File: src/rtl/mc_controller.sv
`default_nettype none
// ============================================================================
// Module   : mc_controller
// Purpose  : Multicycle MIPS control unit. Steps a shared-memory datapath
//            (one memory port, one ALU, one IR) through per-instruction
//            states and drives its mux selects, write enables and the 3-bit
//            ALU control. Instruction fetch and data accesses wait on the
//            memready handshake, so any of them may take several cycles.
// Options  : MC_JUMP_EN - when defined, adds the j instruction (DECODE ->
//            JEX -> FETCH). When undefined, op 000010 is illegal and state
//            encoding 11 behaves as an unused encoding.
// Ports    : clk, reset (sync, active-high)
//            op, funct       - IR fields, stable after FETCH
//            zero            - ALU zero flag (branch decision)
//            memready        - memory completes its access this cycle
//            pcen, irwrite, regwrite, memwrite - write enables
//            iord, memtoreg, regdst, alusrca, alusrcb, pcsrc - mux selects
//            alucontrol      - ALU operation
//            illegal         - one-cycle pulse on unsupported op/funct
//            state           - current state, for debug
// Revision : 1.0 - initial release
// ============================================================================
module mc_controller #(
  parameter logic [5:0] OP_LW    = 6'b100011,
  parameter logic [5:0] OP_SW    = 6'b101011,
  parameter logic [5:0] OP_RTYPE = 6'b000000,
  parameter logic [5:0] OP_BEQ   = 6'b000100,
  parameter logic [5:0] OP_ADDI  = 6'b001000,
  parameter logic [5:0] OP_J     = 6'b000010
) (
  input  logic       clk,
  input  logic       reset,
  input  logic [5:0] op,
  input  logic [5:0] funct,
  input  logic       zero,
  input  logic       memready,
  output logic       pcen,
  output logic       irwrite,
  output logic       regwrite,
  output logic       memwrite,
  output logic       iord,
  output logic       memtoreg,
  output logic       regdst,
  output logic       alusrca,
  output logic [1:0] alusrcb,
  output logic [1:0] pcsrc,
  output logic [2:0] alucontrol,
  output logic       illegal,
  output logic [3:0] state
);

  typedef enum logic [3:0] {
    S_FETCH   = 4'd0,
    S_DECODE  = 4'd1,
    S_MEMADR  = 4'd2,
    S_MEMRD   = 4'd3,
    S_MEMWB   = 4'd4,
    S_MEMWR   = 4'd5,
    S_RTYPEEX = 4'd6,
    S_RTYPEWB = 4'd7,
    S_BEQEX   = 4'd8,
    S_ADDIEX  = 4'd9,
    S_ADDIWB  = 4'd10,
    S_JEX     = 4'd11
  } state_t;

  localparam logic [1:0] c_ALUOP_ADD   = 2'b00;
  localparam logic [1:0] c_ALUOP_SUB   = 2'b01;
  localparam logic [1:0] c_ALUOP_FUNCT = 2'b10;

  state_t     r_state;
  state_t     w_next;
  logic       w_funct_ok;
  logic       w_pcwrite;
  logic       w_branch;
  logic       w_irwrite;
  logic       w_regwrite;
  logic       w_memwrite;
  logic       w_illegal;
  logic [1:0] w_aluop;

  // Only the five supported R-type functions are legal.
  always_comb begin
    w_funct_ok = 1'b0;
    case (funct)
      6'b100000, 6'b100010, 6'b100100, 6'b100101, 6'b101010: w_funct_ok = 1'b1;
      default:                                               w_funct_ok = 1'b0;
    endcase
  end

  always_ff @(posedge clk) begin
    if (reset) r_state <= S_FETCH;
    else       r_state <= w_next;
  end

  always_comb begin
    w_next     = S_FETCH;
    w_pcwrite  = 1'b0;
    w_branch   = 1'b0;
    w_irwrite  = 1'b0;
    w_regwrite = 1'b0;
    w_memwrite = 1'b0;
    w_illegal  = 1'b0;
    w_aluop    = c_ALUOP_ADD;
    iord       = 1'b0;
    memtoreg   = 1'b0;
    regdst     = 1'b0;
    alusrca    = 1'b0;
    alusrcb    = 2'b00;
    pcsrc      = 2'b00;
    case (r_state)
      S_FETCH: begin
        // PC + 4 is computed every cycle but only committed, together with
        // the IR load, in the cycle the memory actually returns the word.
        alusrcb   = 2'b01;
        w_irwrite = memready;
        w_pcwrite = memready;
        w_next    = memready ? S_DECODE : S_FETCH;
      end
      S_DECODE: begin
        // Branch target is precomputed into ALUOut for a possible beq.
        alusrcb = 2'b11;
        if (op == OP_LW || op == OP_SW)             w_next = S_MEMADR;
        else if (op == OP_RTYPE && w_funct_ok)      w_next = S_RTYPEEX;
        else if (op == OP_BEQ)                      w_next = S_BEQEX;
        else if (op == OP_ADDI)                     w_next = S_ADDIEX;
`ifdef MC_JUMP_EN
        else if (op == OP_J)                        w_next = S_JEX;
`endif
        else begin
          w_illegal = 1'b1;
          w_next    = S_FETCH;
        end
      end
      S_MEMADR: begin
        alusrca = 1'b1;
        alusrcb = 2'b10;
        if (op == OP_LW)      w_next = S_MEMRD;
        else if (op == OP_SW) w_next = S_MEMWR;
        else                  w_next = S_FETCH;
      end
      S_MEMRD: begin
        iord   = 1'b1;
        w_next = memready ? S_MEMWB : S_MEMRD;
      end
      S_MEMWB: begin
        memtoreg   = 1'b1;
        w_regwrite = 1'b1;
      end
      S_MEMWR: begin
        // Strobe is held for the whole access; the memory commits the write
        // once, in the cycle it raises memready.
        iord       = 1'b1;
        w_memwrite = 1'b1;
        w_next     = memready ? S_FETCH : S_MEMWR;
      end
      S_RTYPEEX: begin
        alusrca = 1'b1;
        w_aluop = c_ALUOP_FUNCT;
        w_next  = S_RTYPEWB;
      end
      S_RTYPEWB: begin
        regdst     = 1'b1;
        w_regwrite = 1'b1;
      end
      S_BEQEX: begin
        alusrca  = 1'b1;
        w_aluop  = c_ALUOP_SUB;
        pcsrc    = 2'b01;
        w_branch = 1'b1;
      end
      S_ADDIEX: begin
        alusrca = 1'b1;
        alusrcb = 2'b10;
        w_next  = S_ADDIWB;
      end
      S_ADDIWB: begin
        w_regwrite = 1'b1;
      end
`ifdef MC_JUMP_EN
      S_JEX: begin
        pcsrc     = 2'b10;
        w_pcwrite = 1'b1;
      end
`endif
      default: begin
        // Unused encodings: everything idle, recover to FETCH.
        w_next = S_FETCH;
      end
    endcase
  end

  always_comb begin
    alucontrol = 3'b010;
    case (w_aluop)
      c_ALUOP_ADD: alucontrol = 3'b010;
      c_ALUOP_SUB: alucontrol = 3'b110;
      c_ALUOP_FUNCT: begin
        case (funct)
          6'b100000: alucontrol = 3'b010;
          6'b100010: alucontrol = 3'b110;
          6'b100100: alucontrol = 3'b000;
          6'b100101: alucontrol = 3'b001;
          6'b101010: alucontrol = 3'b111;
          default:   alucontrol = 3'b010;
        endcase
      end
      default: alucontrol = 3'b010;
    endcase
  end

  // Reset masks every side effect so an abandoned instruction writes nothing.
  assign pcen     = ~reset & (w_pcwrite | (w_branch & zero));
  assign irwrite  = ~reset & w_irwrite;
  assign regwrite = ~reset & w_regwrite;
  assign memwrite = ~reset & w_memwrite;
  assign illegal  = ~reset & w_illegal;
  assign state    = r_state;

endmodule
`default_nettype wire

File: config.mk
export PLATFORM = asap7
export DESIGN_NAME = mc_controller
export DESIGN_NICKNAME = d
export VERILOG_FILES = /design/src/rtl/mc_controller.sv
export SDC_FILE = /design/constraint.sdc
export NUM_CORES = 1
export LEC_CHECK = 0
export BUFFER_PORTS_ARGS = -buffer_cell BUFx2_ASAP7_75t_R
export CAP_MARGIN = 0
export CELL_PAD_IN_SITES_DETAIL_PLACEMENT = 0
export CELL_PAD_IN_SITES_GLOBAL_PLACEMENT = 1
export CORE_UTILIZATION = 30
export CORNER = TC
export DETAILED_ROUTE_END_ITERATION = 7
export PLACE_DENSITY_LB_ADDON = 0.12
export SYNTH_ARGS = -nofsm -noshare
export SYNTH_HDL_FRONTEND = slang
export SYNTH_SLANG_ARGS = --single-unit
File: constraint.sdc
# times in ps, capacitances in fF
create_clock -name clk -period 200 [get_ports clk]
set_clock_uncertainty 5 [all_clocks]
set_input_delay 20 -clock clk [delete_from_list [all_inputs] [get_ports clk]]
set_output_delay 20 -clock clk [all_outputs]
set_load 2 [all_outputs]
[Word-level counts from Yosys, hierarchy flattened]
Index checks and enable logic that the tools add are counted.
Word-level totals
  register bits after elaboration: 4
  input bits: 16
  output and inout bits: 20
  word-level logic and storage cells: 68
Cells by class
  eq/ne operators: 21
  multiplexer cells: 29
  bitwise operators: 8
  reductions and logical operators: 9
Operators with widths (number)
  $eq 6x6->1 const B: 7
  $pmux 4 s7: 1
  $eq 4x3->1 const B: 4
  $mux 1: 16
  $mux 4: 4
  $eq 4x4->1 const B: 3
  $mux 3: 4
  $pmux 3 s4: 1
  $eq 4x2->1 const B: 2
  $and 1x1->1: 6
  $eq 6x3->1 const B: 1
  $eq 6x4->1 const B: 1
  $logic_not 6->1: 1
  $pmux 2 s3: 1
  $pmux 3 s2: 1
  $reduce_or 5->1: 1
  $eq 4x1->1 const B: 1
  $logic_not 4->1: 1
  $pmux 2 s2: 1
  $reduce_or 2->1: 2
  $reduce_or 4->1: 1
  $reduce_or 3->1: 1
  $eq 2x1->1 const B: 1
  $eq 2x2->1 const B: 1
  4 further kinds: 4

[Longest topological paths before layout]
Gate-level depths: netlist of run 1.
  depth after elaboration: 8
  mapped depth: 6
  mapped depth without buffers: 5

[Worst setup path before layout of run 1]
OpenSTA, ideal clock, no wires.
  kind: register to register
  start: register r_state[0] (netlist: state[0])
  end: register r_state[2] (netlist: state[2])
  library setup time: 17.4 ps
  arrival: 188.9 ps
  data required time: 177.6 ps
  slack: -11.3 ps
  cell stages (with the launch flop): 7
  path buffers: 1
  period minus slack after synthesis: 211.3 ps
  cell sequence: DFFHQNx1 -> BUFx4f -> NAND2x1 -> OR3x1 -> OR3x1 -> OAI21x1 -> OA21x2
On the way
  longest elaborated chain between the ends: 2
  elaborated cells between the ends (all ways): 8
  classes of those cells: 6 x eq/ne; 1 x mux; 1 x reduce/logical
Ends and longest elaborated chain
  from (decl): RTL line 71  | state_t r_state;
  from (signal assigned): RTL line 93  | else r_state <= w_next;
  $eq 4x4->1 (tied with other cells): RTL line 111  | case (r_state)
  $pmux 4 s7 (*): RTL line 111
Mark *: on every way between the ends. The rest lies on a longest branch, timed or not.
A chain may end at the register's enable or synchronous reset.

[Final worst setup path of run 1]
  start: register r_state[1] (netlist: state[1])
  end: output port pcen
On the way
  longest elaborated chain between the ends: 5
  elaborated cells between the ends (all ways): 7
  classes of those cells: 1 x eq/ne; 2 x mux; 3 x bitwise; 1 x reduce/logical
Ends and longest elaborated chain
  $eq 4x4->1: RTL line 111
  $mux 1: RTL line 111
  $and 1x1->1: RTL line 213  | assign pcen = ~reset & (w_pcwrite | (w_branch & zero));
  $or 1x1->1 (*): RTL line 213
  $and 1x1->1 (*): RTL line 213
  to (decl): RTL line 37  | output logic pcen,
Marked as above.

==> metrics.cfg, run 1 <==
[run_status]
status = finished, violations left
failed_checks = negative setup slack

[sta]
max-slew-margin-rel_pct = 83.0
tightest_slew_ps = 54.2
hold_ws_ps = 24.0
post-route-min-period_ps = 258
rsz0062_at_grt = yes
fmax_mhz = 3880
fin_tns_setup_ps = -755
slew_viol_final = 0
fin_crit_sh_pct = 129
setup-violations-final = 19
hold_violations = 0
setup_ws_ps = -57.6

[clocking]
cts_tree = built
cts.path.max_buffers = 2
htreeDepth = 1
clkSinkCount = 4
path_clk_slew_ps = 10
cts_root_buffer = BUFx2
cts_buffers = 3
hold_buffers = 0
clk_latency_ps = 34

[detailed_routing]
ant_nets = 0
num_vias = 1179
drt_wl_total_um = 303
firstDrtPassIters = 3
viasPerCell = 5.43
drt_iter0_drc = 14
route.detailed.drc = 0
wl_per_cell_um = 1.40

[power]
total_power_mw = 0.0897
ir_worst_vdd_uv = 3760
p_leak_nw = 25.3
powerDensity_mw_per_mm2 = 4770

[synthesis]
synth_seq_cells = 4
synth.area.top_cells = DFFHQNx1 12%, AND3x1 11%, AND2x2 11%
synth-seq-area-share_pct = 11.7
synth_top_area_share_pct = 11.7
synthArstFlopShare_pct = 0
synth_area_per_cell_sq_um = 0.0985
synthCells = 101
synthFlopType = DFFHQNx1
synth_cell_type_count = 28
synth_area_leader_cell = DFFHQNx1
syn_area_sq_um = 9.94
syn-num-nets = 117
ys_warn_count = 1

[hold_path]
min_from = reset
hp-class = in -> reg

[final_layout]
final_layout_size_suffix_gt1_share_pct = 64.6
layout_common_cells = 41 x BUFx3, 23 x BUFx2, 17 x BUFx6f
final_nets = 193
layout_commonest_cell = BUFx3
antenna_cells = 0
largest_reg_flops = 4
n_fill_cell = 189
area_delta_synth_final_pct = 88.8
stdcell_area_sq_um = 18.8

[placement]
pre_cts_ws_ps = -32.6
dpl.hpwl_um = 236
dpl_cell_area_sq_um = 16.0
gp_congestion = 0.494
port_buffers = 34

[floorplan]
rows = 21
coreArea_sq_um = 32.5
die_x_um = 7.76
dieArea_sq_um = 60.2
io_pins = 36
die_y_um = 7.76
start_util_pct = 30.6

[setup_path]
cp-end-kind = primary output
regToRegEndpoint = state[0]
required_ps = 175
rrSetupSlack_ps = -40
critical_path.max_fanout = 6
crit_type = reg -> out
start_kind = register
timing.rr.start = state[0]
crit_start = state[1]
arrival_ps = 233
crit_end = pcen
r2r_cells = 8

[flow_run]
cap_viol_max_count = 0

[grt]
gr-total-overflow = 0
grt_use_total_pct = 6.27
grt_pass1_wl_um = 481
grt_pass1_vias = 1220
grt_max_degree = 8

-- layer usage --
layer | track usage [%] | wire [um] | up-vias
M7 | 0 | 0 | -
M4 | 2.52 | 27 | 29
M2 | 12.4 | 112 | 590
M3 | 12.7 | 141 | 62
M5 | 3.20 | 21 | 0
M1 | - | - | 498
M6 | 0 | 0 | 0
-- how the worst min path moves through the flow --
stage | depth (start not counted) | slack [ps] | to
3_5_place_dp | 3 | 62 | state[3]
3_3_place_gp | 3 | 61 | state[3]
2_1_floorplan | 2 | 35 | state[3]
5_1_grt | 3 | 25 | state[3]
6_report | 3 | 24 | state[3]
4_1_cts | 3 | 24 | state[3]
-- cells by family (layout without fill, tap and decap cells) --
group / count (synthesis) / after routing / share of synthesized area, %
AOI/OAI and AO/OA: 22 / 22 / 23.0
xor gates and xnor gates: 2 / 2 / 3.37
buffers and inverters: 21 / 95 / 13.0
DFF: 4 / 4 / 11.7
other: 1 / 1 / 0.440
and+or+nand+nor: 51 / 51 / 48.4
-- what timing repair did --
| item | CTS | global route |
|---|---|---|
| setup buffers | 10 | 3 |
| gates cloned | 0 | 0 |
| setup endpoints to repair | 19 | 19 |
| gates resized for setup | 36 | 4 |
| pin swaps | 12 | 7 |
-- stage by stage --
step	instances	utilization, %
after global routing	217	57.9
after floorplan	101	-
after global placement	201	49.2
after detailed placement	201	49.2
after CTS	214	56.5
final	217	57.9
-- critical path: stages (launching register included) --
cell and delay (ps):
DFFHQNx1 68, BUFx3 30, AND3x1 28, AND4x1 33, AO21x1 19, BUFx3 19
-- where the power goes --
group	total, mW	internal [mW]	switching (mW)	leakage [nW]
logic	0.0397	0.0224	0.0173	24.2
clock network	0.0249	0.0151	0.00977	0.205
registers	0.0251	0.0244	0.000701	0.883
total	0.0897	0.0619	0.0277	25.3
-- final cells by class --
type                            instances  area [sq um]  area share (%)
Tie cell                                1        0.0437           0.233
Inverter                               14         0.758            4.04
Sequential cell                         4          1.17            6.21
Clock buffer                            3         0.219            1.16
Timing Repair Buffer                   78          7.52            40.1
Tap cell                               42          1.22            6.52
Multi-Input combinational cell         75          7.84            41.8
-- cells in the mapped netlist (2+ instances only) --
cell,instances
AND2x2,12
AND4x1,3
NAND2x1,8
INVx1,11
AND3x1,13
OR5x1,5
BUFx3,4
INVx3,2
OA21x2,8
NOR2x1,2
BUFx2,2
AO21x1,8
AND5x1,2
AOI21x1,2
DFFHQNx1,4
OR3x1,3
(Power assumes the default switching activity.)
==> run 2: changes to the inputs <==
ABC_AREA = 1   (was unset)
CORE_UTILIZATION = 31   (was 30)
==> run 2 against run 1 <==
  * The flow still finishes with violations (negative setup slack)
  * Hold slack lost 3.0 ps
  * Wire length decreased by 13%
  * Critical path depth rose by 3
  * Register-to-register slack got worse by 12 ps
  * Critical endpoint is now illegal
  * Largest cell class unchanged
  * Largest power group unchanged
==> metrics.cfg, run 2 <==
[clocking]
htreeDepth = 1  ; unchanged
cts_tree = built
path_clk_slew_ps = 11  ; +2 ps
hold_buffers = 0  ; unchanged
cts.path.max_buffers = 2  ; unchanged
cts_buffers = 3  ; unchanged
cts_root_buffer = BUFx2
clk_latency_ps = 35  ; about the same
clkSinkCount = 4  ; unchanged

[synthesis]
synthArstFlopShare_pct = 0  ; unchanged
synth.area.top_cells = NOR2x1 15%, NAND2x1 11%, DFFHQNx1 11%
synthFlopType = DFFHQNx1
synth_seq_cells = 4  ; unchanged
syn_area_sq_um = 10.8  ; +8.9%
ys_warn_count = 1  ; unchanged
synth-seq-area-share_pct = 10.8  ; -0.96 points
synth_area_leader_cell = NOR2x1
synthTopCellsByCount = 18 x NOR2x1, 14 x NAND2x1, 13 x INVx1, 8 x AOI21x1
yosysMostFrequentCell = NOR2x1
syn-num-nets = 123  ; +5.1%
synth_cell_type_count = 24  ; -14%
synth_area_per_cell_sq_um = 0.101  ; +2.8%
synth_top_area_share_pct = 14.5  ; +2.8 points
synthCells = 107  ; +5.9%

[grt]
grt_pass1_wl_um = 422  ; -12%
gr-total-overflow = 0  ; unchanged
grt_use_total_pct = 5.30  ; -0.97 points
grt_max_degree = 5  ; -3
grt_pass1_vias = 1117  ; -8.4%

[final_layout]
final_nets = 192  ; -0.52%
stdcell_count = 217  ; unchanged
layout_common_cells = 34 x BUFx3, 23 x BUFx2, 14 x NOR2x1
antenna_cells = 0  ; unchanged
layout_commonest_cell = BUFx3
largest_reg_flops = 4  ; unchanged
utilization_pct = 57.8  ; about the same
area_delta_synth_final_pct = 76.6
final_layout_size_suffix_gt1_share_pct = 62.9  ; -1.7 points

[sta]
fmax_mhz = 3810  ; -1.9%
setup-violations-final = 19  ; unchanged
post-route-min-period_ps = 263  ; +4.99 ps
setup_ws_ps = -62.6  ; -4.99 ps
rsz0062_at_grt = yes
tightest_slew_ps = 45.7  ; -8.54 ps
slew_viol_final = 0  ; unchanged
fin_crit_sh_pct = 131  ; +2.5 points
hold_violations = 0  ; unchanged
hold_ws_ps = 21.0  ; -2.97 ps
max-slew-margin-rel_pct = 85.7  ; +2.7 points

[power]
p_leak_nw = 23.1  ; -8.8%
internal_power_mw = 0.0720  ; +16%
powerDensity_mw_per_mm2 = 5780  ; +21%
comb_power_share_pct = 48.7  ; +4.4 points
swShare_pct = 34.9  ; +4.0 points
seqPwrFrac_pct = 24.2  ; -3.8 points
ir_worst_vdd_uv = 4780  ; +27%
p_sw_mw = 0.0386  ; +39%
clkPwrFrac_pct = 27.1  ; -0.6 points

[setup_path]
required_ps = 175  ; about the same
cp-end-kind = primary output
crit_type = reg -> out
regToRegEndpoint = state[1]
arrival_ps = 238  ; +5 ps
timing.rr.start = state[0]
critical_path.max_fanout = 4  ; -2
r2r_cells = 9  ; +1
rrSetupSlack_ps = -51  ; -12 ps
start_kind = register

[floorplan]
coreArea_sq_um = 33.1  ; +1.9%
start_util_pct = 32.8  ; +2.1 points
die_y_um = 7.91  ; +2.0%
dieArea_sq_um = 62.6  ; +4.0%
die_x_um = 7.91  ; +2.0%
io_pins = 36  ; unchanged
rows = 21  ; unchanged

[placement]
placed_cells_incl_taps = 202  ; +0.50%
dpl.hpwl_um = 231  ; -2.1%
port_buffers = 34  ; unchanged
gp_congestion = 0.460  ; -7.0%
pre_cts_ws_ps = -27.8  ; +4.83 ps

[detailed_routing]
route.detailed.drc = 0  ; unchanged
ant_nets = 0  ; unchanged
drt_iter0_drc = 6  ; -8
num_vias = 1044  ; -11%
wl_per_cell_um = 1.21  ; -13%
viasPerCell = 4.81  ; -11%
firstDrtPassIters = 2  ; -1
drt_wl_total_um = 263  ; -13%

[flow_run]
cap_viol_max_count = 0  ; unchanged

[hold_path]
holdPathStages = 3  ; unchanged
min_to = state[2]
hp-class = in -> reg
min_from = reset

[run_status]
status = finished, violations left
failed_checks = negative setup slack

==> run 2: kinds of logic after synthesis <==
logic type,synth area share [%]
simple gates,55.0
buf+inv,12.8
compound gates,21.0
flops,10.8
other cells,0.404
==> run 2: power by group through the flow <==
| stage | combinational, mW | clock, mW | sequential (mW) |
|---|---|---|---|
| after global routing | 0.0564 | 0.0317 | 0.0267 |
| after CTS | 0.0509 | 0.0302 | 0.0267 |
| after global placement | 0.0468 | 0 | 0.0271 |
| final | 0.0539 | 0.0300 | 0.0267 |
| after floorplan | 0.0263 | 0 | 0.0278 |
| after detailed placement | 0.0470 | 0 | 0.0271 |
==> run 2: routing by layer <==
| layer | vias to the layer above | track usage (%) | wire length (um) |
|---|---|---|---|
| M1 | 466 | - | - |
| M2 | 508 | 10.2 | 91 |
| M3 | 46 | 11.4 | 131 |
| M4 | 24 | 1.86 | 21 |
| M5 | 0 | 2.29 | 19 |
| M6 | 0 | 0 | 0 |
| M7 | - | 0 | 0 |
==> run 2: area by class of cell <==
type	count	area, sq um
fillers	205	13.9
tie cells	1	0.0437
multi-input cells	78	8.76
clock buffers	4	0.292
well taps	42	1.22
flip-flops and latches	4	1.22
repair buffers	66	6.25
inverters	22	1.33
==> run 2: how the worst max path moves through the flow <==
stage,startpoint,to,slack [ps],depth (start not counted)
after global routing,state[1],illegal,-70,8
after floorplan,state[0],illegal,-23,8
after detailed placement,state[1],pcen,-28,7
after global placement,state[1],illegal,-27,8
final,state[1],illegal,-63,8
after CTS,state[1],illegal,-63,8
==> run 2: metrics by stage <==
| stage | total power [mW] | TNS (ps) | instance area (sq um) |
|---|---|---|---|
| after floorplan | 0.0540 | -123 | 11.2 |
| after global placement | 0.0739 | -228 | 16.7 |
| after detailed placement | 0.0741 | -237 | 16.7 |
| after CTS | 0.108 | -736 | 18.1 |
| after global routing | 0.115 | -959 | 19.1 |
| final | 0.111 | -833 | 19.1 |
==> run 2: repair_timing <==
action	4_1_cts	5_1_grt
pin swaps	16	9
setup buffers	7	5
resized for setup	22	11
endpoints found under the setup margin	19	20
==> run 2: critical path, stage by stage (launching register included) <==
cell and delay, ps:
DFFHQNx2 76, NAND2x2 25, INVx4 11, NAND2x2 15, INVx4 8, AND2x4 20
NAND2x2 10, NOR3x1 13, BUFx3 23
